==> config.mk <==
export PLATFORM = asap7
export DESIGN_NAME = iic_reg_seq
export DESIGN_NICKNAME = d
export VERILOG_FILES = /design/src/rtl/iic_reg_seq.sv
export SDC_FILE = /design/constraint.sdc
export NUM_CORES = 1
export LEC_CHECK = 0
export BUFFER_PORTS_ARGS = -buffer_cell BUFx2_ASAP7_75t_R
export CORE_MARGIN = 1
export CORE_UTILIZATION = 35
export CORNER = TC
export CTS_CLUSTER_SIZE = 10
export DETAILED_ROUTE_END_ITERATION = 10
export GPL_TIMING_DRIVEN = 0
export SYNTH_ARGS = -nofsm -noshare
export SYNTH_HDL_FRONTEND = slang
export SYNTH_SLANG_ARGS = --single-unit
==> constraint.sdc <==
# times in ps, capacitances in fF
create_clock -name i_SysClock -period 400 [get_ports i_SysClock]
set_input_delay 40 -clock i_SysClock [delete_from_list [all_inputs] [get_ports i_SysClock]]
set_output_delay 40 -clock i_SysClock [all_outputs]
set_load 5 [all_outputs]
==> src/rtl/iic_reg_seq.sv <==
// Register-access sequencer for the iic_mst byte engine: expands one single-byte
// register write/read into START/WRDATA/RDDATA/PRE_START/STOP commands and reports status.
module iic_reg_seq #(
  parameter int SYS_CLOCK   = 50000000,
  parameter int IIC_CLOCK   = 100000,
  parameter int CMD_TIMEOUT = 16*SYS_CLOCK/IIC_CLOCK
) (
  input  logic       i_SysClock,
  input  logic       i_ResetN,
  input  logic       i_ReqValid,
  output logic       o_ReqReady,
  input  logic       i_ReqRead,
  input  logic [6:0] i_DevAddr,
  input  logic [7:0] i_RegAddr,
  input  logic [7:0] i_WrData,
  output logic       o_RspValid,
  output logic [7:0] o_RspData,
  output logic       o_RspNack,
  output logic       o_RspTimeout,
  output logic       o_CmdValid,
  output logic [3:0] o_Cmd,
  output logic [7:0] o_TxByte,
  output logic       o_SetAck,
  input  logic       i_Done,
  input  logic [7:0] i_RxByte,
  input  logic       i_GetAck
);

  localparam int WDW = $clog2(CMD_TIMEOUT + 1);

  localparam logic [2:0] S_IDLE   = 3'd0;
  localparam logic [2:0] S_ISSUE  = 3'd1;
  localparam logic [2:0] S_ACCEPT = 3'd2;
  localparam logic [2:0] S_WAIT   = 3'd3;
  localparam logic [2:0] S_CHECK  = 3'd4;
  localparam logic [2:0] S_RESP   = 3'd5;

  localparam logic [3:0] C_START = 4'd1;
  localparam logic [3:0] C_WR    = 4'd2;
  localparam logic [3:0] C_RD    = 4'd3;
  localparam logic [3:0] C_STOP  = 4'd4;
  localparam logic [3:0] C_PRE   = 4'd5;

  logic [2:0]     state_q, state_d;
  logic [2:0]     step_q, step_d;
  logic           rd_q, rd_d;
  logic [6:0]     dev_q, dev_d;
  logic [7:0]     reg_q, reg_d;
  logic [7:0]     wd_q, wd_d;
  logic [7:0]     data_q, data_d;
  logic           nack_q, nack_d;
  logic           to_q, to_d;
  logic [WDW-1:0] wdog_q, wdog_d;

  logic [3:0] cmd_s;
  logic [7:0] byte_s;
  logic       setack_s;
  logic [2:0] stop_step;
  logic       wd_hit;

  // Step list: the current step index decodes to the command for this request type.
  always_comb begin
    cmd_s    = C_STOP;
    byte_s   = 8'h00;
    setack_s = 1'b0;
    if (rd_q) begin
      case (step_q)
        3'd0: cmd_s = C_START;
        3'd1: begin cmd_s = C_WR; byte_s = {dev_q, 1'b0}; end
        3'd2: begin cmd_s = C_WR; byte_s = reg_q; end
        3'd3: cmd_s = C_PRE;
        3'd4: cmd_s = C_START;
        3'd5: begin cmd_s = C_WR; byte_s = {dev_q, 1'b1}; end
        3'd6: begin cmd_s = C_RD; setack_s = 1'b1; end
        default: cmd_s = C_STOP;
      endcase
    end else begin
      case (step_q)
        3'd0: cmd_s = C_START;
        3'd1: begin cmd_s = C_WR; byte_s = {dev_q, 1'b0}; end
        3'd2: begin cmd_s = C_WR; byte_s = reg_q; end
        3'd3: begin cmd_s = C_WR; byte_s = wd_q; end
        default: cmd_s = C_STOP;
      endcase
    end
  end

  assign stop_step = rd_q ? 3'd7 : 3'd4;
  // Counter holds cycles elapsed since the issue cycle; the response lands exactly CMD_TIMEOUT later.
  assign wd_hit    = (wdog_q == WDW'(CMD_TIMEOUT - 1));

  always_comb begin
    state_d = state_q;
    step_d  = step_q;
    rd_d    = rd_q;
    dev_d   = dev_q;
    reg_d   = reg_q;
    wd_d    = wd_q;
    data_d  = data_q;
    nack_d  = nack_q;
    to_d    = to_q;
    wdog_d  = wdog_q;
    case (state_q)
      S_IDLE: if (i_ReqValid) begin
        rd_d    = i_ReqRead;
        dev_d   = i_DevAddr;
        reg_d   = i_RegAddr;
        wd_d    = i_WrData;
        step_d  = 3'd0;
        data_d  = 8'h00;
        nack_d  = 1'b0;
        to_d    = 1'b0;
        wdog_d  = '0;
        state_d = S_ISSUE;
      end
      S_ISSUE: begin
        if (i_Done) begin
          wdog_d  = WDW'(1);
          state_d = S_ACCEPT;
        end else if (wd_hit) begin
          to_d    = 1'b1;
          state_d = S_RESP;
        end else begin
          wdog_d  = wdog_q + WDW'(1);
        end
      end
      S_ACCEPT: begin
        if (wd_hit) begin
          to_d    = 1'b1;
          state_d = S_RESP;
        end else begin
          wdog_d  = wdog_q + WDW'(1);
          state_d = S_WAIT;
        end
      end
      S_WAIT: begin
        if (i_Done) begin
          state_d = S_CHECK;
        end else if (wd_hit) begin
          to_d    = 1'b1;
          state_d = S_RESP;
        end else begin
          wdog_d  = wdog_q + WDW'(1);
        end
      end
      S_CHECK: begin
        wdog_d  = '0;
        state_d = S_ISSUE;
        if (cmd_s == C_STOP) begin
          state_d = S_RESP;
        end else if (cmd_s == C_WR && i_GetAck) begin
          nack_d = 1'b1;
          step_d = stop_step;
        end else begin
          if (cmd_s == C_RD) data_d = i_RxByte;
          step_d = step_q + 3'd1;
        end
      end
      S_RESP:  state_d = S_IDLE;
      default: state_d = S_IDLE;
    endcase
  end

  always_ff @(posedge i_SysClock or negedge i_ResetN) begin
    if (!i_ResetN) begin
      state_q <= S_IDLE;
      step_q  <= 3'd0;
      rd_q    <= 1'b0;
      dev_q   <= 7'h00;
      reg_q   <= 8'h00;
      wd_q    <= 8'h00;
      data_q  <= 8'h00;
      nack_q  <= 1'b0;
      to_q    <= 1'b0;
      wdog_q  <= '0;
    end else begin
      state_q <= state_d;
      step_q  <= step_d;
      rd_q    <= rd_d;
      dev_q   <= dev_d;
      reg_q   <= reg_d;
      wd_q    <= wd_d;
      data_q  <= data_d;
      nack_q  <= nack_d;
      to_q    <= to_d;
      wdog_q  <= wdog_d;
    end
  end

  assign o_ReqReady   = (state_q == S_IDLE);
  assign o_CmdValid   = (state_q == S_ISSUE) && i_Done;
  assign o_Cmd        = o_CmdValid ? cmd_s : 4'd0;
  assign o_TxByte     = o_CmdValid ? byte_s : 8'h00;
  assign o_SetAck     = o_CmdValid & setack_s;
  assign o_RspValid   = (state_q == S_RESP);
  assign o_RspTimeout = o_RspValid & to_q;
  assign o_RspNack    = o_RspValid & nack_q & ~to_q;
  assign o_RspData    = (o_RspValid && rd_q && !nack_q && !to_q) ? data_q : 8'h00;

endmodule
Word level (Yosys, flattened, before mapping):

Cells that the tools add are included.

* register bits: 53
* input port bits: 37
* output and inout bits: 26
* word-level logic and storage cells: 101

* add/subtract/negate cells: 2
* eq/ne operators: 22
* mux-type cells: 40
* bitwise logic cells: 5
* reductions and logical operators: 22

Operators with widths (count)
* 13-bit case mux with 5 select lines: 1
* 8-bit 2-to-1 mux: 7
* 13-bit 2-to-1 mux: 4
* 8-bit case mux with 3 select lines: 2
* 3-bit 2-to-1 mux: 9
* 8-bit case mux with 2 select lines: 1
* 3-bit == test, second input constant: 5
* 3-bit case mux with 5 select lines: 1
* 2-bit inequality test, second input constant: 7
* 13-bit by 1-bit adder with 13-bit output, second input constant: 1
* 13-bit == test, second input constant: 1
* 3-bit by 2-bit == test with 1-bit output, second input constant: 4
* 3-bit case mux with 2 select lines: 2
* 3-bit case mux with 4 select lines: 1
* 3-bit AND reduction: 3
* 4-bit by 2-bit == test with 1-bit output, second input constant: 2
* 4-bit 2-to-1 mux: 2
* 1-bit 2-to-1 mux: 7
* 3-bit by 1-bit == test with 1-bit output, second input constant: 2
* 3-bit logical NOT: 2
* 3-bit OR reduction: 2
* 1-bit logical AND: 5
* 5-bit AND reduction: 1
* 5-bit nonzero test: 1
* other kinds (13): 18

Longest topological paths before layout:

Gate-level depths: netlist (run 1).

* depth after elaboration: 9
* depth in mapped cells: 8
* gate-level depth less buffers: 5

Least setup slack after synthesis (run 1):

OpenSTA, ideal clock, no wires.

* path type: register to output
* from: register state_q[2]
* to: output o_RspData[0]
* arrival: 263.2 ps
* data required time: 360.0 ps
* slack: 96.8 ps
* cell stages (with the launch flop): 9
* buffers on the path: 3
* cell sequence: DFFASRHQNx1 -> BUFx3 -> INVx1 -> AND3x1 -> BUFx2 -> NAND2x1 -> OR3x1 -> BUFx2 -> NOR2x1

* longest elaborated chain between the ends: 5

RTL lines
* from (decl): RTL line 44 `logic [2:0] state_q, state_d;`
* from (signal assigned): RTL line 177 `state_q <= state_d;`
* 3-bit == test: RTL line 195 `assign o_RspValid = (state_q == S_RESP);`
* net o_RspValid: RTL line 16 `output logic o_RspValid,`
* 1-bit logical AND (3 in a row): RTL line 198 `assign o_RspData = (o_RspValid && rd_q && !nack_q && !to_q) ? data_q : 8'h00;`
* 8-bit 2-to-1 mux: RTL line 198
* to (decl): RTL line 17 `output logic [7:0] o_RspData,`

The timed path passes the listed nets, and every way through them passes these cells.

Worst setup path after layout (run 1):

* from: register state_q[2]
* to: output o_RspData[0]

* longest elaborated chain between the ends: 5

RTL lines (RTL line)
* 3-bit == test: 195
* 1-bit logical AND (3 in a row): 198
* 8-bit 2-to-1 mux: 198

No other way between the ends.

==> results of run 1 <==
-- per-stage QoR --
step / instance area [um^2] / utilization, % / setup WS [ps]
after global placement: 53.8 / 43.2 / 86.3
final: 56.4 / 45.4 / 19.1
after floorplan: 46.9 / - / 96.8
after CTS: 56.4 / 45.4 / 15.5
after detailed placement: 53.8 / 43.2 / 85.6
after global routing: 56.4 / 45.4 / 3.19
-- power groups by stage --
stage	Clock, mW	Combinational (mW)	Sequential (mW)
3_5_place_dp	0	0.279	0.230
4_1_cts	0.0858	0.283	0.226
6_report	0.0836	0.283	0.226
2_1_floorplan	0	0.238	0.224
5_1_grt	0.0895	0.300	0.230
3_3_place_gp	0	0.277	0.230
-- cell type report --
type	count	area [um^2]	share of cell area, %
tie cells	54	2.36	4.18
clock inverters	2	0.160	0.284
flip-flops and latches	53	20.1	35.6
well taps	82	2.39	4.24
plain buffers	22	1.69	3.00
inverters	31	1.37	2.43
repair buffers	86	6.27	11.1
clock buffers	6	0.685	1.21
multi-input cells	220	21.4	37.9
-- logic make-up after synthesis --
group,share of synthesized area [%]
compound gates,21.0
flops,45.0
other cells,0.196
buf+inv,6.86
xor+xnor,1.08
simple gates,25.9
-- Yosys cell counts --
cell	instances	share of area (%)
AND2x2	11	2.2
AND2x4	2	0.65
AND3x1	24	4.7
AND4x1	2	0.46
AO21x1	31	6.1
AO221x1	1	0.33
AO32x1	16	4.2
AOI21x1	6	1.6
BUFx2	16	2.6
BUFx3	6	1.2
DFFASRHQNx1	53	45
INVx1	30	2.9
INVx2	1	0.13
NAND2x1	22	4.3
NOR2x1	36	7.1
NOR3x1	1	0.36
OA211x2	6	1.6
OA21x2	20	4.6
OAI21x1	8	2.1
OAI22x1	2	0.65
OR2x2	1	0.20
OR3x1	16	3.1
OR4x1	9	2.1
OR5x1	3	0.78
TIEHIx1	1	0.098
TIELOx1	1	0.098
XOR2x2	3	1.1
-- final timing paths --
kind,cells past startpoint,slack (ps),endpoint,startpoint
min,3,9,dev_q[2]$_DFFE_PN0P_,i_DevAddr[2]
min in group asynchronous,1,24,wdog_q[9]$_DFFE_PN0P_,i_ResetN
max reg2reg,5,86,wdog_q[9]$_DFFE_PN0P_,wdog_q[0]$_DFFE_PN0P_
min reg2reg,1,65,wdog_q[2]$_DFFE_PN0P_,wdog_q[2]$_DFFE_PN0P_
max,9,19,o_RspData[0],state_q[2]$_DFFE_PN0P_
max in group asynchronous,1,333,wd_q[5]$_DFFE_PN0P_,i_ResetN
-- flip-flops by register name (all words and copies together) (netlist names) --
name / cells
data_q: 8
dev_q: 7
nack_q: 1
rd_q: 1
reg_q: 8
state_q: 3
step_q: 3
to_q: 1
wd_q: 8
wdog_q: 13
-- per-layer routing --
metal | part of all wire (%) | vias to the layer above
M7 | 0 | -
M6 | 0 | 0
M5 | 4.5 | 0
M4 | 6.3 | 39
M3 | 48 | 139
M2 | 41 | 1890
M1 | - | 1368
-- worst reg2reg max path, delay by kind of cell (launching register included) --
kind             cells  stage delay, ps
AND/OR/NAND/NOR      4             180
XOR/XNOR             1              39
flip-flops           1              81
==> flow_metrics.env, run 1 <==
export IMPL_die_w_um=13.3
export IMPL_crit_top_cell="BUFx2"
export IMPL_synth_cell_types=27
export IMPL_synthCells=328
export IMPL_maxCapViolations=0
export IMPL_crit_type="register to output port"
export IMPL_fin_nets=510
export IMPL_tritoncts="built"
export IMPL_rsz0062_at_grt="false"
export IMPL_htreeDepth=2
export IMPL_cts_resized=0
export IMPL_vias=3436
export IMPL_cp_num_buf_inv=5
export IMPL_track_usage_pct=6.56
export IMPL_place_gp_congestion=0.537
export IMPL_num_fill_cells=673
export IMPL_wl_m4_um=59
export IMPL_synth_area_um2=44.7
export IMPL_grtUsagem4_pct=1.75
export IMPL_rows=41
export IMPL_critical_path_cell_chain="BUFx3 > INVx1 > AND3x1 > BUFx2 > NAND2x1 > OR3x1 > BUFx2 > NOR2x1 > BUFx2"
export IMPL_clkTransAtPathRegs_ps=29
export IMPL_clock_sinks=53
export IMPL_gr_max_usage_layer="M2"
export IMPL_avgSynthCellArea_um2=0.136
export IMPL_power_frac_seq_pct=38.2
export IMPL_grt_pass1_vias=3276
export IMPL_slowest_delay_ps=65
export IMPL_most_common_layout_cells="BUFx2, DFFASRHQNx1, TIEHIx1"
export IMPL_clk_latency_ps=59
export IMPL_run_status="complete, no violations"
export IMPL_holdWs_ps=9.43
export IMPL_total_power_uw=593
export IMPL_crit_fanout=10
export IMPL_cp_required_ps=360
export IMPL_cp_end_kind="output port"
export IMPL_fin_crit_sh_pct=95.2
export IMPL_wl_um=936
export IMPL_dp_cells=523
export IMPL_power_internal_uw=347
export IMPL_layout_commonest_cell="BUFx2"
export IMPL_grt_util_m2_pct=15.7
export IMPL_final_layout_size_suffix_gt1_share_pct=33.8
export IMPL_fin_skew_ps=3.74
export IMPL_ant_nets=0
export IMPL_detailed_place_hpwl_um=705
export IMPL_grt_max_degree=54
export IMPL_insertedDiodeCount=0
export IMPL_fin_setup_tns_ps=0
export IMPL_first_pass_iters=4
export IMPL_area_growth_pct=26.4
export IMPL_p_comb_share_pct=47.8
export IMPL_power_density_mw_per_mm2=10500
export IMPL_synth_seq_area_share_pct=45.0
export IMPL_relSlewSlack_pct=28.0
export IMPL_yosys_warnings=1
export IMPL_period_needed_ps=381
export IMPL_hold_viol_final=0
export IMPL_cpLargestDelayFamily="buffers and inverters"
export IMPL_finalSetupViolations=0
export IMPL_crit_slowest_cell="DFFASRHQNx1"
export IMPL_layoutNonFillerInstCount=556
export IMPL_cp_start_kind="register"
export IMPL_hp_class="input port to register"
export IMPL_die_area_um2=177
export IMPL_clk_root_buffer_cell="BUFx4"
export IMPL_post_drt_wl_per_cell_um=1.68
export IMPL_design_portCount=63
export IMPL_postCtsSetupBuffers=0
export IMPL_max_freq_mhz=2630
export IMPL_wl_m3_um=446
export IMPL_drv_slew=0
export IMPL_cts_buffers=5
export IMPL_grt_pass1_wl_um=1520
export IMPL_die_y_um=13.3
export IMPL_first_iter_violations=101
export IMPL_core_area_um2=124
export IMPL_worst_pin_slew_ps=230
export IMPL_io_buffers=61
export IMPL_use_m3_pct=12.5
export IMPL_cts_hold_buf=25
export IMPL_m2_length_um=388
export IMPL_ir_drop_uv=3700
export IMPL_pwr_share_clk_pct=14.1
export IMPL_p_sw_share_pct=41.4
export IMPL_viasPerCell=6.18
export IMPL_ctsLongestPathBuffers=2
export IMPL_power_leakage_nw=41.0
export IMPL_power_switching_uw=246
export IMPL_grt_overflow=0
export IMPL_arrival_ps=341
export IMPL_start_util_pct=35.9
export IMPL_post_route_drc_count=0
export IMPL_ys_ff_latch=53
Power figures use the tool's default switching activity.
==> inputs of run 2 (changes only) <==
--- a/config.mk
+++ b/config.mk
@@ -5,6 +5,7 @@
 export SDC_FILE = /design/constraint.sdc
 export NUM_CORES = 1
 export LEC_CHECK = 0
+export ABC_AREA = 1
 export BUFFER_PORTS_ARGS = -buffer_cell BUFx2_ASAP7_75t_R
 export CORE_MARGIN = 1
 export CORE_UTILIZATION = 35
==> run 2 against run 1 <==
Clock-buffer cell count grew 2. Sequential share of layout area shrank 3.3 points. Sequential power grew 4%. Die area grew 10%. Flip-flop and latch count is the same. Clock skew is essentially flat. Hold slack lost 1.4 ps. Core utilization shrank 0.23 points. Global-route usage grew 0.23 points. Non-clock buffer count shrank 1. Clock power grew 20%.
==> flow_metrics.env, run 2 <==
export IMPL_grt_max_degree=54
export IMPL_synth_top_area_share_pct=40.2
export IMPL_run_status="complete, no violations"
export IMPL_first_pass_iters=2
export IMPL_clock_sinks=53
export IMPL_cts_buffers=5
export IMPL_grt_pass1_vias=3547
export IMPL_netlist_top_cells_count="DFFASRHQNx1, NOR2x1, INVx1, AO21x1, NAND2x1"
export IMPL_cp_start_kind="register"
export IMPL_fin_nets=558
export IMPL_worst_pin_slew_ps=243
export IMPL_vias=3748
export IMPL_final_layout_size_suffix_gt1_share_pct=31.2
export IMPL_fin_setup_tns_ps=0
export IMPL_finalSetupViolations=0
export IMPL_dp_slack_ps=73.4
export IMPL_max_freq_mhz=2640
export IMPL_synth_cell_types=35
export IMPL_slowest_delay_ps=68
export IMPL_pwr_share_clk_pct=13.8
export IMPL_power_density_mw_per_mm2=11700
export IMPL_io_buffers=61
export IMPL_num_fill_cells=776
export IMPL_crit_fanout=10
export IMPL_maxCapViolations=0
export IMPL_layoutNonFillerInstCount=608
export IMPL_drv_slew=0
export IMPL_first_iter_violations=57
export IMPL_post_drt_wl_per_cell_um=1.73
export IMPL_area_growth_pct=24.8
export IMPL_fin_skew_ps=3.71
export IMPL_clkTransAtPathRegs_ps=29
export IMPL_most_common_layout_cells="BUFx2, DFFASRHQNx1, TIEHIx1"
export IMPL_crit_type="register to output port"
export IMPL_arrival_ps=338
export IMPL_design_portCount=63
export IMPL_largest_reg_flops=13
export IMPL_cpLargestDelayFamily="simple AND/OR/NAND/NOR gates"
export IMPL_critical_path_cell_chain="BUFx2 > NAND2x1 > NOR2x1 > AO32x1 > OA21x2 > BUFx2"
export IMPL_async_flop_share_pct=100
export IMPL_p_comb_share_pct=53.9
export IMPL_die_area_um2=194
export IMPL_postCtsSetupBuffers=0
export IMPL_clk_root_buffer_cell="BUFx4"
export IMPL_holdWs_ps=8.06
export IMPL_ir_drop_uv=3710
export IMPL_power_switching_uw=322
export IMPL_netlist_top_cell_by_area="DFFASRHQNx1"
export IMPL_rsz0062_at_grt="false"
export IMPL_final_util_pct=45.2
export IMPL_hp_class="input port to register"
export IMPL_dp_cells=572
export IMPL_post_route_drc_count=0
export IMPL_layout_commonest_cell="BUFx2"
export IMPL_power_internal_uw=405
export IMPL_ant_nets=0
export IMPL_synthCells=373
export IMPL_core_area_um2=138
export IMPL_place_gp_congestion=0.532
export IMPL_hold_viol_final=0
export IMPL_ctsLongestPathBuffers=2
export IMPL_clk_latency_ps=61
export IMPL_cp_required_ps=360
export IMPL_power_leakage_nw=45.9
export IMPL_synth_area_um2=49.9
export IMPL_track_usage_pct=6.79
export IMPL_yosys_warnings=1
export IMPL_htreeDepth=2
export IMPL_avgSynthCellArea_um2=0.134
export IMPL_ys_ff_latch=53
export IMPL_final_area_um2=62.3
export IMPL_total_power_uw=727
export IMPL_wl_um=1050
export IMPL_die_w_um=13.9
export IMPL_rows=43
export IMPL_die_y_um=13.9
export IMPL_post_dp_cell_area_um2=59.2
export IMPL_cp_num_buf_inv=2
export IMPL_setup_ws_ps=21.8
export IMPL_cp_end_kind="output port"
export IMPL_grt_overflow=0
export IMPL_start_util_pct=36.2
export IMPL_synthTopCellsByArea="DFFASRHQNx1, NOR2x1, AO21x1"
export IMPL_ys_flop_type="DFFASRHQNx1"
export IMPL_crit_top_cell="BUFx2"
export IMPL_yosysMostFrequentCell="DFFASRHQNx1"
export IMPL_top_register="wdog_q"
export IMPL_crit_slowest_cell="DFFASRHQNx1"
export IMPL_grt_pass1_wl_um=1700
export IMPL_synth_seq_area_share_pct=40.2
export IMPL_viasPerCell=6.16
export IMPL_p_sw_share_pct=44.3
export IMPL_tritoncts="built"
export IMPL_period_needed_ps=378
export IMPL_relSlewSlack_pct=24.0
export IMPL_fin_crit_sh_pct=94.5
export IMPL_insertedDiodeCount=0
export IMPL_power_frac_seq_pct=32.3
export IMPL_detailed_place_hpwl_um=793
run 2: cell types whose count changed in the layout (fill, tap and decap cells not counted), moves of 9 or more:
| cell | previous run | this run |
|---|---|---|
| AND2x2 | 11 | 20 |
| AO32x1 | 16 | 1 |
| AOI21x1 | 6 | 19 |
| NAND2x1 | 22 | 36 |
| NAND3x1 | 0 | 9 |
| NOR2x1 | 36 | 45 |
| OA21x2 | 20 | 10 |
| OAI21x1 | 8 | 19 |
run 2: power by group through the flow:
| stage | Clock [mW] | Sequential (mW) | Combinational (mW) |
|---|---|---|---|
| after detailed placement | 0 | 0.240 | 0.387 |
| after CTS | 0.103 | 0.236 | 0.393 |
| after floorplan | 0 | 0.233 | 0.336 |
| after global routing | 0.107 | 0.239 | 0.413 |
| after global placement | 0 | 0.240 | 0.385 |
| final | 0.100 | 0.235 | 0.392 |
run 2: layout make-up:
cell class | count | area, um^2 | area share [%]
tap | 86 | 2.51 | 4.03
tie | 54 | 2.36 | 3.79
clock buffer | 8 | 1.06 | 1.71
sequential | 53 | 20.1 | 32.3
buffer | 18 | 1.87 | 3.00
inverter | 43 | 2.00 | 3.21
timing repair buffer | 89 | 6.49 | 10.4
multi-input combinational | 257 | 25.9 | 41.6
run 2: path summary, 6_finish.rpt:
kind	start	endpoint	slack [ps]	cells after the start
max	step_q[0]$_DFFE_PN0P_	o_TxByte[6]	22	6
min	i_RegAddr[6]	reg_q[6]$_DFFE_PN0P_	8	3
max reg2reg	state_q[2]$_DFFE_PN0P_	wdog_q[4]$_DFFE_PN0P_	100	8
min reg2reg	nack_q$_DFFE_PN0P_	nack_q$_DFFE_PN0P_	61	1
max in group asynchronous	i_ResetN	wd_q[3]$_DFFE_PN0P_	329	1
min in group asynchronous	i_ResetN	reg_q[2]$_DFFE_PN0P_	24	1
run 2: cells by family after synthesis:
group                  Yosys count  synth area share, %
XOR/XNOR                         3                0.964
buffers and inverters           61                 7.68
AO/OA/AOI/OAI                   96                 20.9
other                            2                0.175
flip-flops                      53                 40.2
AND/OR/NAND/NOR                158                 30.0
run 2: timing repair:
| action | 4_1_cts | 5_1_grt |
|---|---|---|
| setup endpoints to repair | 0 | 7 |
| hold endpoints to repair | 28 | 0 |
| resized for setup | 0 | 2 |
| hold buffers | 28 | 0 |
run 2: routing by layer:
metal | share of wire, % | wire, um | GRT usage, %
M2 | 42 | 436 | 16.4
M4 | 7.7 | 81 | 2.01
M5 | 4.2 | 44 | 2.03
M7 | 0 | 0 | 0
M6 | 0 | 0 | 0
M3 | 46 | 487 | 12.8
run 2: worst min-delay path: stages:
cell    delay [ps]
BUFx2           15
AND3x1          15
AO21x1          17
==> inputs of run 3 (changes only) <==
--- a/config.mk
+++ b/config.mk
@@ -13,6 +13,7 @@
 export CTS_CLUSTER_SIZE = 10
 export DETAILED_ROUTE_END_ITERATION = 10
 export GPL_TIMING_DRIVEN = 0
+export RECOVER_POWER = 50
 export SYNTH_ARGS = -nofsm -noshare
 export SYNTH_HDL_FRONTEND = slang
 export SYNTH_SLANG_ARGS = --single-unit
==> run 3 against run 2 <==
Clock-buffer cell count unchanged. Wire length about the same. Critical path depth is the same. Clock skew is essentially flat. First-iteration DRC count increased by 11%. Critical path type unchanged. Critical endpoint unchanged. Largest power group unchanged.
==> flow_metrics.env, run 3 (synthesized netlist as in run 2, its figures left out) <==
export IMPL_most_common_layout_cells="BUFx2, DFFASRHQNx1, TIEHIx1"
export IMPL_pwr_share_clk_pct=13.8
export IMPL_crit_fanout=10
export IMPL_relSlewSlack_pct=24.2
export IMPL_ir_drop_uv=3700
export IMPL_power_frac_seq_pct=32.4
export IMPL_top_register="wdog_q"
export IMPL_critical_path_cell_chain="BUFx2 > NAND2x1 > NOR2x1 > AO32x1 > OA21x2 > BUFx2"
export IMPL_clk_latency_ps=61
export IMPL_clkTransAtPathRegs_ps=29
export IMPL_cp_start_kind="register"
export IMPL_clock_sinks=53
export IMPL_tritoncts="built"
export IMPL_maxCapViolations=0
export IMPL_final_layout_size_suffix_gt1_share_pct=31.0
export IMPL_power_internal_uw=404
export IMPL_crit_type="register to output port"
export IMPL_hold_viol_final=0
export IMPL_run_status="complete, no violations"
export IMPL_grt_pass1_vias=3547
export IMPL_reg2reg_from="state_q[2]$_DFFE_PN0P_"
export IMPL_r2r_slack_ps=97
export IMPL_p_sw_share_pct=44.3
export IMPL_endpoint="o_TxByte[6]"
export IMPL_p_comb_share_pct=53.8
export IMPL_grt_pass1_wl_um=1700
export IMPL_fin_nets=558
export IMPL_r2r_end="wdog_q[4]$_DFFE_PN0P_"
export IMPL_largest_reg_flops=13
export IMPL_viasPerCell=6.19
export IMPL_cts_buffers=5
export IMPL_cp_end_kind="output port"
export IMPL_core_area_um2=138
export IMPL_crit_slowest_cell="DFFASRHQNx1"
export IMPL_hp_class="input port to register"
export IMPL_start_util_pct=36.2
export IMPL_layout_commonest_cell="BUFx2"
export IMPL_rsz0062_at_grt="false"
export IMPL_cp_required_ps=360
export IMPL_cpLargestDelayFamily="simple AND/OR/NAND/NOR gates"
export IMPL_fin_skew_ps=3.71
export IMPL_area_growth_pct=24.6
export IMPL_first_pass_iters=2
export IMPL_grt_overflow=0
export IMPL_post_drt_wl_per_cell_um=1.72
export IMPL_worst_pin_slew_ps=243
export IMPL_clk_root_buffer_cell="BUFx4"
export IMPL_die_area_um2=194
export IMPL_ctsLongestPathBuffers=2
export IMPL_cp_num_buf_inv=2
export IMPL_arrival_ps=339
export IMPL_num_fill_cells=776
export IMPL_insertedDiodeCount=0
export IMPL_power_density_mw_per_mm2=11700
export IMPL_finalSetupViolations=0
export IMPL_ant_nets=0
export IMPL_track_usage_pct=6.79
export IMPL_grt_max_degree=54
export IMPL_fin_setup_tns_ps=0
export IMPL_total_power_uw=725
export IMPL_first_iter_violations=63
export IMPL_max_freq_mhz=2640
export IMPL_design_portCount=63
export IMPL_htreeDepth=2
export IMPL_detailed_place_hpwl_um=793
export IMPL_power_leakage_nw=45.7
export IMPL_place_gp_congestion=0.532
export IMPL_reg2reg_depth=8
export IMPL_vias=3762
export IMPL_wl_um=1050
export IMPL_crit_cells=6
export IMPL_period_needed_ps=379
export IMPL_critPathLaunch="step_q[0]$_DFFE_PN0P_"
export IMPL_slowest_delay_ps=68
export IMPL_post_route_drc_count=0
export IMPL_drv_slew=0
export IMPL_io_buffers=61
export IMPL_fin_crit_sh_pct=94.8
export IMPL_crit_top_cell="BUFx2"
export IMPL_die_w_um=13.9
export IMPL_die_y_um=13.9
export IMPL_rows=43
export IMPL_power_switching_uw=321
-- run 3: cell types whose count changed in the layout (fill, tap and decap cells not counted) --
| cell | change |
|---|---|
| BUFx3 | -2 |
| NAND2x2 | -1 |
| BUFx2 | +2 |
| NAND2x1 | +1 |
-- run 3: worst min-delay path by stage --
stage / startpoint / endpoint / slack [ps] / cells past startpoint
finish: i_RegAddr[6] / reg_q[6]$_DFFE_PN0P_ / 8 / 3
CTS: i_RegAddr[6] / reg_q[6]$_DFFE_PN0P_ / 7 / 3
global placement: nack_q$_DFFE_PN0P_ / nack_q$_DFFE_PN0P_ / 62 / 1
detailed placement: nack_q$_DFFE_PN0P_ / nack_q$_DFFE_PN0P_ / 63 / 1
global route: i_WrData[6] / wd_q[6]$_DFFE_PN0P_ / 5 / 3
floorplan: i_ResetN / data_q[0]$_DFFE_PN0P_ / 19 / 0
-- run 3: metrics by stage --
stage	utilization [%]	cells	setup slack, ps	hold WS [ps]	cell area [um^2]
floorplan	-	425	99.6	18.8	52.2
global placement	42.9	572	76.2	62.0	59.2
detailed placement	42.9	572	73.4	63.0	59.2
CTS	45.1	608	1.50	6.98	62.3
global route	45.1	608	4.65	5.24	62.2
finish	45.1	608	20.9	8.40	62.2
-- run 3: worst min-delay path, delay by kind of cell --
kind,cells,cell delay [ps]
AOI/OAI and AO/OA,1,17
buffers and inverters,1,15
and+or+nand+nor,1,15
-- run 3: power groups by stage --
stage / Clock [mW] / Sequential [mW] / Combinational, mW
6_report: 0.0999 / 0.235 / 0.390
5_1_grt: 0.107 / 0.239 / 0.411
4_1_cts: 0.103 / 0.236 / 0.393
3_5_place_dp: 0 / 0.240 / 0.387
3_3_place_gp: 0 / 0.240 / 0.385
2_1_floorplan: 0 / 0.233 / 0.336
-- run 3: routing by layer --
metal / share of wire, % / vias up / GRT usage, % / wire length, um
M6: 0 / 0 / 0 / 0
M7: 0 / - / 0 / 0
M1: - / 1458 / - / -
M5: 4.2 / 0 / 2.03 / 44
M4: 8.0 / 43 / 2.01 / 84
M2: 41 / 2062 / 16.4 / 432
M3: 46 / 199 / 12.8 / 486
-- run 3: final cells by class --
type / instances / area [um^2] / area share (%)
Buffer: 18 / 1.84 / 2.95
Tap cell: 86 / 2.51 / 4.03
Tie cell: 54 / 2.36 / 3.80
Timing Repair Buffer: 89 / 6.49 / 10.4
Clock buffer: 8 / 1.06 / 1.71
Multi-Input combinational cell: 257 / 25.9 / 41.6
Sequential cell: 53 / 20.1 / 32.3
Inverter: 43 / 2.00 / 3.21
-- run 3: what timing repair did --
item                                    CTS  global route
hold endpoints to repair                 28             0
resized for setup                         0             2
setup buffers                             0             0
hold buffers                             28             0
endpoints found under the setup margin    0             7
